File: src/rtl/shift_pkg.sv
// Shared definitions for the multi-cycle shift unit: mode encodings, FSM states
// and the effective shift-count helper.
package shift_pkg;

    localparam logic [2:0] MODE_SLL = 3'd0;
    localparam logic [2:0] MODE_SRL = 3'd1;
    localparam logic [2:0] MODE_SRA = 3'd2;
    localparam logic [2:0] MODE_ROL = 3'd3;
    localparam logic [2:0] MODE_ROR = 3'd4;

    typedef enum logic [1:0] {
        ST_IDLE  = 2'd0,
        ST_SHIFT = 2'd1,
        ST_HOLD  = 2'd2
    } state_t;

    // Linear shifts saturate at the data width; rotates wrap modulo the width.
    function automatic logic [31:0] eff_count(input logic [63:0] amt,
                                              input logic [2:0]  mode,
                                              input int unsigned w);
        logic [31:0] n;
        n = '0;
        case (mode)
            MODE_SLL, MODE_SRL, MODE_SRA: n = (amt > 64'(w)) ? w : amt[31:0];
            MODE_ROL, MODE_ROR:           n = 32'(amt % 64'(w));
            default:                      n = '0;
        endcase
        return n;
    endfunction

endpackage

File: src/rtl/shift_step.sv
// Combinational single step: shifts or rotates by k (0..ST) positions.
module shift_step
    import shift_pkg::*;
#(
    parameter int W  = 8,
    parameter int ST = 4,
    parameter int KW = $clog2(ST + 1)
) (
    input  logic [W-1:0]  data,
    input  logic [KW-1:0] k,
    input  logic [2:0]    mode,
    output logic [W-1:0]  res
);

    logic [ST:0][W-1:0] cand;

    // One candidate per constant step size; the runtime k just selects one.
    for (genvar gi = 0; gi <= ST; gi++) begin : g_cand
        logic [W-1:0] c;
        always_comb begin
            c = data;
            case (mode)
                MODE_SLL: c = data << gi;
                MODE_SRL: c = data >> gi;
                MODE_SRA: c = $signed(data) >>> gi;
                MODE_ROL: c = (data << gi) | (data >> (W - gi));
                MODE_ROR: c = (data >> gi) | (data << (W - gi));
                default:  c = data;
            endcase
        end
        assign cand[gi] = c;
    end

    always_comb begin
        res = data;
        if (k <= KW'(ST)) begin
            res = cand[k];
        end
    end

endmodule

File: src/rtl/shift_unit.sv
// Multi-cycle shifter/rotator with valid/ready handshakes; moves at most ST
// bit positions per cycle and holds the result until the consumer takes it.
module shift_unit
    import shift_pkg::*;
#(
    parameter int W  = 8,
    parameter int SW = 8,
    parameter int ST = 4
) (
    input  logic          clk,
    input  logic          rst_n,
    input  logic          in_valid,
    output logic          in_ready,
    input  logic [W-1:0]  in_data,
    input  logic [SW-1:0] in_amt,
    input  logic [2:0]    in_mode,
    output logic          out_valid,
    input  logic          out_ready,
    output logic [W-1:0]  out_data,
    output logic          out_err,
    output logic          busy
);

    localparam int CW = $clog2(W + 1);
    localparam int KW = $clog2(ST + 1);

    state_t        state_reg;
    logic [W-1:0]  work_reg;
    logic [2:0]    mode_reg;
    logic [CW-1:0] n_rem_reg;
    logic          err_reg;

    logic [CW-1:0] n_acc;
    logic          mode_ok;
    logic [CW-1:0] k_sel;
    logic [W-1:0]  step_res;

    assign mode_ok = (in_mode <= MODE_ROR);
    assign n_acc   = CW'(eff_count(64'(in_amt), in_mode, W));
    assign k_sel   = (n_rem_reg > CW'(ST)) ? CW'(ST) : n_rem_reg;

    shift_step #(
        .W  (W),
        .ST (ST),
        .KW (KW)
    ) u_step (
        .data (work_reg),
        .k    (KW'(k_sel)),
        .mode (mode_reg),
        .res  (step_res)
    );

    always_ff @(posedge clk or negedge rst_n) begin
        if (!rst_n) begin
            state_reg <= ST_IDLE;
            work_reg  <= '0;
            mode_reg  <= '0;
            n_rem_reg <= '0;
            err_reg   <= 1'b0;
        end else begin
            case (state_reg)
                ST_IDLE: begin
                    if (in_valid) begin
                        work_reg <= in_data;
                        mode_reg <= in_mode;
                        err_reg  <= !mode_ok;
                        if (mode_ok && (n_acc != '0)) begin
                            n_rem_reg <= n_acc;
                            state_reg <= ST_SHIFT;
                        end else begin
                            n_rem_reg <= '0;
                            state_reg <= ST_HOLD;
                        end
                    end
                end
                ST_SHIFT: begin
                    work_reg  <= step_res;
                    n_rem_reg <= n_rem_reg - k_sel;
                    if (n_rem_reg == k_sel) begin
                        state_reg <= ST_HOLD;
                    end
                end
                ST_HOLD: begin
                    if (out_ready) begin
                        state_reg <= ST_IDLE;
                    end
                end
                default: state_reg <= ST_IDLE;
            endcase
        end
    end

    assign in_ready  = (state_reg == ST_IDLE);
    assign out_valid = (state_reg == ST_HOLD);
    assign busy      = (state_reg != ST_IDLE);
    assign out_data  = work_reg;
    assign out_err   = err_reg;

endmodule

File: config.mk
export PLATFORM = ihp-sg13g2
export DESIGN_NAME = shift_unit
export DESIGN_NICKNAME = d
export VERILOG_FILES = /design/src/rtl/shift_pkg.sv /design/src/rtl/shift_step.sv /design/src/rtl/shift_unit.sv
export SDC_FILE = /design/constraint.sdc
export NUM_CORES = 1
export LEC_CHECK = 0
export ABC_CLOCK_PERIOD_IN_PS = 2000
export BUFFER_PORTS_ARGS = -buffer_cell sg13g2_buf_1
export CELL_PAD_IN_SITES_DETAIL_PLACEMENT = 2
export CELL_PAD_IN_SITES_GLOBAL_PLACEMENT = 2
export CORE_ASPECT_RATIO = 0.7
export CORE_UTILIZATION = 36
export CTS_CLUSTER_SIZE = 6
export DETAILED_ROUTE_END_ITERATION = 12
export PLACE_DENSITY = 0.85
export SLEW_MARGIN = 30
export SYNTH_ARGS = -nofsm -noshare
export SYNTH_HDL_FRONTEND = slang
export SYNTH_HIERARCHICAL = 1
export SYNTH_SLANG_ARGS = --single-unit
File: constraint.sdc
create_clock -name clk -period 2 [get_ports clk]
set_clock_uncertainty 0.2 [all_clocks]
set_input_delay 0.4 -clock clk [delete_from_list [all_inputs] [get_ports clk]]
set_output_delay 0.4 -clock clk [all_outputs]
set_load 0.03 [all_outputs]
==> results of run 1 <==
[critical path: stages, from the launching register on]
cell and delay, ns:
dfrbpq_1 0.22, nor2_1 0.17, and2_2 0.21, or2_2 0.16
buf_1 0.18, nor2_1 0.13, a22oi_1 0.12, nor2_1 0.05
or3_1 0.17, a22oi_1 0.11, o21ai_1 0.07
[power groups by stage]
stage | clock network, mW | logic, mW | registers (mW)
after floorplan | 0 | 1.50 | 0.864
after global placement | 0 | 2.05 | 0.875
after detailed placement | 0 | 2.13 | 0.886
after CTS | 0.189 | 2.14 | 0.881
after global routing | 0.204 | 2.38 | 0.906
final | 0.186 | 2.21 | 0.883
[area by class of cell]
cell class	instances	area (µm²)	area share, %
repair buffers	80	582	13.5
flip-flops and latches	18	882	20.5
clock buffers	5	72.6	1.69
multi-input cells	251	2650	61.6
inverters	19	105	2.45
clock inverters	2	10.9	0.253
[logic make-up after synthesis]
group | Yosys count
and+or+nand+nor | 131
DFF | 18
muxes | 16
AOI/OAI and AO/OA | 101
xor gates and xnor gates | 3
buffers and inverters | 49
[layer usage]
layer,share of wire [%],wire [µm],up-vias
Metal1,-,-,1282
Metal2,48,6180,1263
Metal3,49,6230,78
Metal4,3.1,397,0
Metal5,0,0,-
[stage by stage]
stage,utilization (%),setup slack [ns]
3_5_place_dp,40.8,0.0817
5_1_grt,41.8,0.0128
6_report,41.8,0.0947
2_1_floorplan,-,0.378
4_1_cts,41.6,0.0408
3_3_place_gp,40.8,0.206
[placed cells by master (no fill, tap or decap), types with 2 or more instances in the layout]
master    count
a21o_1        2
a21oi_1      20
a221oi_1     20
a22oi_1      25
and2_1        8
and2_2        2
buf_1        79
buf_4         5
dfrbpq_1     18
inv_1        20
mux2_1       14
nand2_1      24
nand2_2       2
nand2b_1     11
nand3_1      13
nand4_1       6
nor2_1       17
nor2_2        2
nor2b_1      20
nor3_1        2
nor4_1        3
o21ai_1      34
or2_1         6
or3_1         5
or4_1         3
xnor2_1       2
[final timing paths]
check                                   from          end  cells past startpoint
worst max-delay path            n_rem_reg[2]  out_data[2]                     10
worst min-delay path                 out_err      out_err                      2
worst max register to register  n_rem_reg[2]  out_data[2]                     10
worst min register to register       out_err      out_err                      2
max in group asynchronous              rst_n  mode_reg[2]                      2
min in group asynchronous              rst_n  out_data[2]                      1
[repair_timing]
item / in CTS / in global routing
hold buffers: 0 / 0
endpoints found under the setup margin: 0 / 4
setup buffers: 0 / 0
gates resized for setup: 0 / 6
==> results.sh, run 1 <==
export IMPL_setup_tns_ns=0
export IMPL_p_leak_nw=380
export IMPL_layout_drive_gt1_share_pct=4.80
export IMPL_pwr_share_clk_pct=5.7
export IMPL_tap_cells=0
export IMPL_grt_pass1_wl_mm=19.8
export IMPL_die_y_um=122
export IMPL_place_area_um2=4200
export IMPL_wl_per_cell_um=34.1
export IMPL_min_period_ns=1.91
export IMPL_whs_ns=0.103
export IMPL_power_density_nw_per_um2=763
export IMPL_synth_distinct_cells=36
export IMPL_p_int_mw=1.62
export IMPL_synth_compound_area_share_pct=27.7
export IMPL_status="completed"
export IMPL_ant_nets=0
export IMPL_slew_headroom_pct=84.6
export IMPL_syn_area_um2=3890
export IMPL_top_usage_layer="Metal2"
export IMPL_largest_register_ff_count=8
export IMPL_cts_sinks=18
export IMPL_cp_required_ns=1.87
export IMPL_pwr_share_seq_pct=26.9
export IMPL_synth_most_common_cell="o21ai_1"
export IMPL_grt_pass1_vias=2825
export IMPL_drv_fanout=0
export IMPL_setup_violations=0
export IMPL_first_iter_violations=215
export IMPL_vias_per_cell=6.99
export IMPL_syn_instance_count=318
export IMPL_path_max_fanout=7
export IMPL_metal3_usage_pct=15.4
export IMPL_synth_top_flop_cell="dfrbpq_1"
export IMPL_insertion_delay_ns=0.19
export IMPL_core_um2=10300
export IMPL_hold_viol_final=0
export IMPL_rrSetupSlack_ns=0.09
export IMPL_dpl_cell_count=368
export IMPL_grt_max_degree=9
export IMPL_ys_top_cells_by_count="34 x o21ai_1, 25 x a22oi_1, 25 x nand2_1"
export IMPL_grt_use_metal4_pct=0.248
export IMPL_synth_comb_area_leader="simple AND/OR/NAND/NOR gates"
export IMPL_drc=0
export IMPL_maxCapViolations=0
export IMPL_yosysWarnings=4
export IMPL_drv_slew=0
export IMPL_use_metal2_pct=21.2
export IMPL_cts_tree="done"
export IMPL_yosys_area_share_simple_pct=30.8
export IMPL_critPathKind="reg -> reg"
export IMPL_hp_class="reg -> reg"
export IMPL_p_total_mw=3.28
export IMPL_track_usage_pct=8.98
export IMPL_start_util_pct=37.8
export IMPL_nFillCells=744
export IMPL_vias=2623
export IMPL_root_buffer="buf_4"
export IMPL_die_area_um2=19400
export IMPL_synth_xor_xnor_area_share_pct=1.12
export IMPL_gp_congestion=0.562
export IMPL_clk_pin_slew_ns=0.04
export IMPL_die_w_um=159
export IMPL_io_buffers=34
export IMPL_synth_nets=341
export IMPL_num_io_pins=35
export IMPL_fin_area_um2=4300
export IMPL_nets=398
export IMPL_stdcell_count=375
export IMPL_worstPathArrival_ns=1.77
export IMPL_synth_top_area_share_pct=22.7
export IMPL_diodes=0
export IMPL_dp_hpwl_mm=10.3
export IMPL_sw_frac_of_total_pct=50.7
export IMPL_min_period_over_period_pct=95.3
export IMPL_p_comb_share_pct=67.4
export IMPL_first_pass_iters=4
export IMPL_synth_largest_area_cell="dfrbpq_1"
export IMPL_tightest_slew_ns=0.386
export IMPL_numCtsBuffers=5
export IMPL_crit_path_end_kind="register"
export IMPL_p_sw_mw=1.66
export IMPL_syn_to_final_growth_pct=10.5
export IMPL_fmax_mhz=525
export IMPL_cts_htree_levels=2
export IMPL_clockBufferDepth=2
export IMPL_synthMuxAreaShare_pct=8.02
export IMPL_rsz0062_at_grt="false"
export IMPL_ys_seq_area_share_pct=22.7
export IMPL_ys_ff_latch=18
export IMPL_ir_drop_mv=15.5
export IMPL_antenna_found_initial=0
export IMPL_synth_area_per_cell_um2=12.2
export IMPL_drt_wl_total_mm=12.8
export IMPL_synth_area_leaders="dfrbpq_1 23%, o21ai_1 7.9%, a221oi_1 7.5%"
export IMPL_rows=22
export IMPL_grt_overflow=0
export IMPL_cp_start_kind="register"
Power figures use the tool's default switching activity.
==> run 2: changes to the inputs <==
--- a/config.mk
+++ b/config.mk
@@ -5,12 +5,13 @@
 export SDC_FILE = /design/constraint.sdc
 export NUM_CORES = 1
 export LEC_CHECK = 0
+export ABC_AREA = 1
 export ABC_CLOCK_PERIOD_IN_PS = 2000
 export BUFFER_PORTS_ARGS = -buffer_cell sg13g2_buf_1
 export CELL_PAD_IN_SITES_DETAIL_PLACEMENT = 2
 export CELL_PAD_IN_SITES_GLOBAL_PLACEMENT = 2
 export CORE_ASPECT_RATIO = 0.7
-export CORE_UTILIZATION = 36
+export CORE_UTILIZATION = 33
 export CTS_CLUSTER_SIZE = 6
 export DETAILED_ROUTE_END_ITERATION = 12
 export PLACE_DENSITY = 0.85
==> results.sh, run 2 <==
export IMPL_cts_resized=0
export IMPL_first_iter_violations=69
export IMPL_core_um2=9340
export IMPL_layout_drive_gt1_share_pct=7.43
export IMPL_die_w_um=153
export IMPL_place_area_um2=3490
export IMPL_antenna_found_initial=0
export IMPL_drt_wl_total_mm=9.98
export IMPL_status="completed"
export IMPL_first_pass_iters=4
export IMPL_metal3_usage_pct=13.5
export IMPL_ir_drop_mv=10.1
export IMPL_synth_area_leaders="dfrbpq_1 27%, nand2_1 22%, a21oi_1 11%"
export IMPL_grt_max_degree=9
export IMPL_num_io_pins=35
export IMPL_synth_top_flop_cell="dfrbpq_1"
export IMPL_tap_cells=0
export IMPL_synth_distinct_cells=24
export IMPL_min_period_ns=1.88
export IMPL_ys_seq_area_share_pct=27.4
export IMPL_synth_top_area_share_pct=27.4
export IMPL_stdcell_count=350
export IMPL_diodes=0
export IMPL_root_buffer="buf_4"
export IMPL_drv_slew=0
export IMPL_clockBufferDepth=2
export IMPL_cts_htree_levels=2
export IMPL_fmax_mhz=532
export IMPL_hp_class="reg -> reg"
export IMPL_min_period_over_period_pct=93.9
export IMPL_cp_required_ns=1.88
export IMPL_cts_setup_buffers=0
export IMPL_track_usage_pct=7.62
export IMPL_crit_path_end_kind="register"
export IMPL_slew_headroom_pct=87.6
export IMPL_path_max_fanout=5
export IMPL_start_util_pct=34.5
export IMPL_io_buffers=34
export IMPL_grt_pass1_vias=2342
export IMPL_utilization_pct=38.4
export IMPL_syn_instance_count=299
export IMPL_ys_ff_latch=18
export IMPL_use_metal2_pct=17.4
export IMPL_vias=2105
export IMPL_drc=0
export IMPL_worstPathArrival_ns=1.76
export IMPL_dp_hpwl_mm=8.20
export IMPL_die_area_um2=18000
export IMPL_hold_buffers=0
export IMPL_place_ws_ns=0.101
export IMPL_clk_pin_slew_ns=0.04
export IMPL_numCtsBuffers=5
export IMPL_synth_area_per_cell_um2=10.8
export IMPL_insertion_delay_ns=0.19
export IMPL_cts_sinks=18
export IMPL_syn_area_um2=3220
export IMPL_drv_fanout=0
export IMPL_vias_per_cell=6.01
export IMPL_grt_pass1_wl_mm=15.6
export IMPL_cts_tree="done"
export IMPL_cp_start_kind="register"
export IMPL_tightest_slew_ns=0.310
export IMPL_ys_top_cells_by_count="97 x nand2_1, 40 x a21oi_1, 34 x inv_1"
export IMPL_power_density_nw_per_um2=711
export IMPL_final_cell_mix="97 x nand2_1, 48 x buf_1, 40 x a21oi_1"
export IMPL_fin_area_um2=3590
export IMPL_p_leak_nw=356
export IMPL_setup_violations=0
export IMPL_top_usage_layer="Metal2"
export IMPL_grt_use_metal4_pct=0
export IMPL_nFillCells=717
export IMPL_layout_commonest_cell="nand2_1"
export IMPL_yosysWarnings=4
export IMPL_maxCapViolations=0
export IMPL_dpl_cell_count=343
export IMPL_ant_nets=0
export IMPL_wl_per_cell_um=28.5
export IMPL_grt_overflow=0
export IMPL_gp_congestion=0.480
export IMPL_hold_viol_final=0
export IMPL_nets=373
export IMPL_largest_register_ff_count=8
export IMPL_synth_nets=322
export IMPL_rows=21
export IMPL_fin_ws_ns=0.121
export IMPL_synth_most_common_cell="nand2_1"
export IMPL_die_y_um=118
export IMPL_critPathKind="reg -> reg"
export IMPL_synth_largest_area_cell="dfrbpq_1"
export IMPL_syn_to_final_growth_pct=11.3
## run 2: changes by cell type in the layout (fill, tap and decap cells not counted), moves of 7 or more
cell / before / now
nand2_1: 24 / 97
buf_1: 79 / 48
o21ai_1: 34 / 10
a22oi_1: 25 / 3
a21oi_1: 20 / 40
a221oi_1: 20 / 2
nor2b_1: 20 / 2
inv_1: 20 / 36
mux2_1: 14 / 0
nor2_1: 17 / 31
a21o_1: 2 / 13
and2_1: 8 / 1
## run 2: worst max-delay path, cell delays in order (launching register included)
cell and delay (ns):
dfrbpq_1 0.21, nor2_1 0.11, inv_1 0.12, nor2_2 0.14, inv_1 0.08, nand2_2 0.04, inv_1 0.10, nor2_2 0.12
nor2_1 0.07, a21oi_1 0.08, nand3_1 0.15, nand2_1 0.06, nand2_1 0.06, nand2_1 0.05, a21oi_1 0.06, a21o_1 0.11
## run 2: cell type report
class / count / area [µm²] / area share, %
clock inverter: 2 / 10.9 / 0.303
clock buffer: 5 / 72.6 / 2.02
timing repair buffer: 50 / 367 / 10.2
multi-input combinational: 237 / 2040 / 56.9
sequential: 18 / 882 / 24.6
inverter: 38 / 214 / 5.97
## run 2: logic make-up (layout without fill, tap and decap cells)
kind of cell	Yosys count	after routing	share of synthesized area, %
multiplexers	3	3	1.86
flip-flops	18	18	27.4
AO/OA/AOI/OAI	68	68	21.1
AND/OR/NAND/NOR	166	166	40.1
buffers and inverters	44	95	9.57
## run 2: final timing paths
check                           slack, ns  depth (start not counted)      endpoint         start
worst max register to register       0.12                         15   out_data[0]  n_rem_reg[2]
worst max-delay path                 0.12                         15   out_data[0]  n_rem_reg[2]
worst min register to register       0.08                          2       out_err       out_err
max in group asynchronous            1.05                          2   mode_reg[1]         rst_n
min in group asynchronous            0.23                          1  state_reg[1]         rst_n
worst min-delay path                 0.08                          2       out_err       out_err
## run 2: routing by layer
| metal | vias up | routed length, µm |
|---|---|---|
| Metal1 | 1081 | - |
| Metal2 | 1002 | 4890 |
| Metal3 | 22 | 4990 |
| Metal4 | 0 | 95 |
| Metal5 | - | 0 |
## run 2: per-stage QoR
step | hold slack [ns] | total power [mW] | TNS [ns]
after floorplan | 0.0734 | 1.88 | 0
after CTS | 0.0900 | 2.53 | 0
after detailed placement | 0.0782 | 2.33 | 0
after global routing | 0.108 | 2.76 | -0.0207
after global placement | 0.0734 | 2.28 | 0
final | 0.0847 | 2.55 | 0
## run 2: power by group
part / internal, mW / total (mW) / switching (mW)
clock: 0.0949 / 0.186 / 0.0906
sequential: 0.715 / 0.894 / 0.179
combinational: 0.461 / 1.47 / 1.01
total: 1.27 / 2.55 / 1.28
==> run 3: changes to the inputs <==
--- a/config.mk
+++ b/config.mk
@@ -15,6 +15,8 @@
 export CTS_CLUSTER_SIZE = 6
 export DETAILED_ROUTE_END_ITERATION = 12
 export PLACE_DENSITY = 0.85
+export SETUP_SLACK_MARGIN = 0.3
+export SKIP_CTS_REPAIR_TIMING = 1
 export SLEW_MARGIN = 30
 export SYNTH_ARGS = -nofsm -noshare
 export SYNTH_HDL_FRONTEND = slang
==> results.sh, run 3 (same netlist as run 2, synthesis figures left out) <==
export IMPL_rsz0062_at_grt="true"
export IMPL_grt_overflow=0
export IMPL_rrSetupSlack_ns=0.20
export IMPL_numCtsBuffers=5
export IMPL_first_iter_violations=76
export IMPL_min_period_over_period_pct=89.8
export IMPL_tightest_slew_ns=0.398
export IMPL_cpMostUsedCell="nand2_1"
export IMPL_ant_nets=0
export IMPL_status="completed"
export IMPL_timing_rr_start="n_rem_reg[2]"
export IMPL_worstPathArrival_ns=1.67
export IMPL_track_usage_pct=7.62
export IMPL_path_depth=16
export IMPL_crit_buf_inv=3
export IMPL_insertion_delay_ns=0.19
export IMPL_clk_pin_slew_ns=0.05
export IMPL_die_y_um=118
export IMPL_antenna_found_initial=0
export IMPL_die_w_um=153
export IMPL_cp_slowest_cell="dfrbpq_2"
export IMPL_p_leak_nw=339
export IMPL_cp_top_family="simple AND/OR/NAND/NOR gates"
export IMPL_tap_cells=0
export IMPL_min_period_ns=1.80
export IMPL_die_area_um2=18000
export IMPL_reg2reg_to="out_data[5]"
export IMPL_largest_register_ff_count=8
export IMPL_drc=0
export IMPL_ir_drop_mv=11.6
export IMPL_cts_htree_levels=2
export IMPL_root_buffer="buf_4"
export IMPL_start_util_pct=34.5
export IMPL_setup_tns_ns=0
export IMPL_power_density_nw_per_um2=731
export IMPL_crit_path_end_kind="register"
export IMPL_cp_required_ns=1.88
export IMPL_core_um2=9340
export IMPL_vias_per_cell=5.99
export IMPL_rows=21
export IMPL_clockBufferDepth=2
export IMPL_multi_input_area_um2=2140
export IMPL_num_io_pins=35
export IMPL_dp_hpwl_mm=8.20
export IMPL_cts_sinks=18
export IMPL_fmax_mhz=557
export IMPL_final_cell_mix="82 x nand2_1, 71 x buf_1, 38 x a21oi_1"
export IMPL_nFillCells=700
export IMPL_diodes=0
export IMPL_endpoint="out_data[5]"
export IMPL_nets=402
export IMPL_grt_pass1_wl_mm=15.6
export IMPL_syn_to_final_growth_pct=22.7
export IMPL_path_max_fanout=5
export IMPL_grt_max_degree=9
export IMPL_path_cells="nor2_2 > inv_4 > nor2_2 > buf_1 > nand2_2 > inv_1 > nand2_1 > nor2_2 > a21oi_1 > nand3_1 > nand2_1 > nand2_1 > nand2_2 > nand2_1 > a21oi_1 > a21o_1"
export IMPL_min_from="out_err"
export IMPL_slew_headroom_pct=84.1
export IMPL_layout_commonest_cell="nand2_1"
export IMPL_slowest_delay_ns=0.21
export IMPL_reg2regPathDepth=16
export IMPL_cp_start_kind="register"
export IMPL_drv_slew=0
export IMPL_drt_wl_total_mm=11.5
export IMPL_io_buffers=34
export IMPL_drv_fanout=0
export IMPL_setup_violations=0
export IMPL_whs_ns=0.0847
export IMPL_maxCapViolations=0
export IMPL_wl_per_cell_um=30.2
export IMPL_vias=2270
export IMPL_ff_latch_area_um2=891
export IMPL_cts_tree="done"
export IMPL_grt_pass1_vias=2342
export IMPL_hold_viol_final=0
export IMPL_gp_congestion=0.480
export IMPL_first_pass_iters=4
export IMPL_critPathKind="reg -> reg"
export IMPL_hp_class="reg -> reg"
export IMPL_layout_drive_gt1_share_pct=17.7
export IMPL_startpoint="n_rem_reg[2]"
[run 3: cell types whose count changed in the layout (fill, tap and decap cells not counted), moves of 4 or more]
cell,previous run,this run
nor2_2,4,12
buf_1,48,71
nand2_1,97,82
dfrbpq_2,0,5
inv_1,36,31
buf_2,2,6
dfrbpq_1,18,13
nor2_1,31,23
nand2_2,7,22
[run 3: worst min path at each step]
stage / cells past startpoint / slack (ns) / endpoint
final: 2 / 0.08 / out_err
after global routing: 2 / 0.11 / out_err
after CTS: 2 / 0.09 / out_err
after detailed placement: 2 / 0.08 / out_err
after global placement: 2 / 0.07 / out_err
after floorplan: 2 / 0.07 / n_rem_reg[0]
[run 3: where the power goes]
| group | total, mW | switching [mW] | internal (mW) |
|---|---|---|---|
| logic | 1.80 | 1.18 | 0.617 |
| clock network | 0.188 | 0.0926 | 0.0950 |
| registers | 0.905 | 0.182 | 0.723 |
[run 3: final cells by class]
cell class,count,area share (%)
flip-flops and latches,18,22.5
inverters,38,5.82
repair buffers,79,15.6
multi-input cells,237,54.0
clock inverters,2,0.275
clock buffers,5,1.83
[run 3: routing by layer]
| layer | vias up | track usage [%] | routed length [µm] |
|---|---|---|---|
| Metal5 | - | 0 | 23 |
| Metal4 | 2 | 0 | 87 |
| Metal3 | 21 | 13.5 | 5330 |
| Metal2 | 1108 | 17.4 | 6020 |
| Metal1 | 1139 | - | - |
[run 3: tightest hold or removal path: stages, from the launching register on]
cell,delay (ns)
dfrbpq_1,0.18
inv_1,0.03
a21oi_1,0.05
[run 3: metrics by stage]
stage / instance area, µm² / power (mW) / util [%] / setup slack (ns) / instances
after floorplan: 3220 / 1.88 / - / 0.360 / 299
after global placement: 3490 / 2.28 / 37.4 / 0.180 / 343
after detailed placement: 3490 / 2.33 / 37.4 / 0.101 / 343
after CTS: 3580 / 2.53 / 38.3 / 0.0476 / 350
after global routing: 3960 / 3.10 / 42.4 / 0.122 / 379
final: 3960 / 2.89 / 42.4 / 0.204 / 379
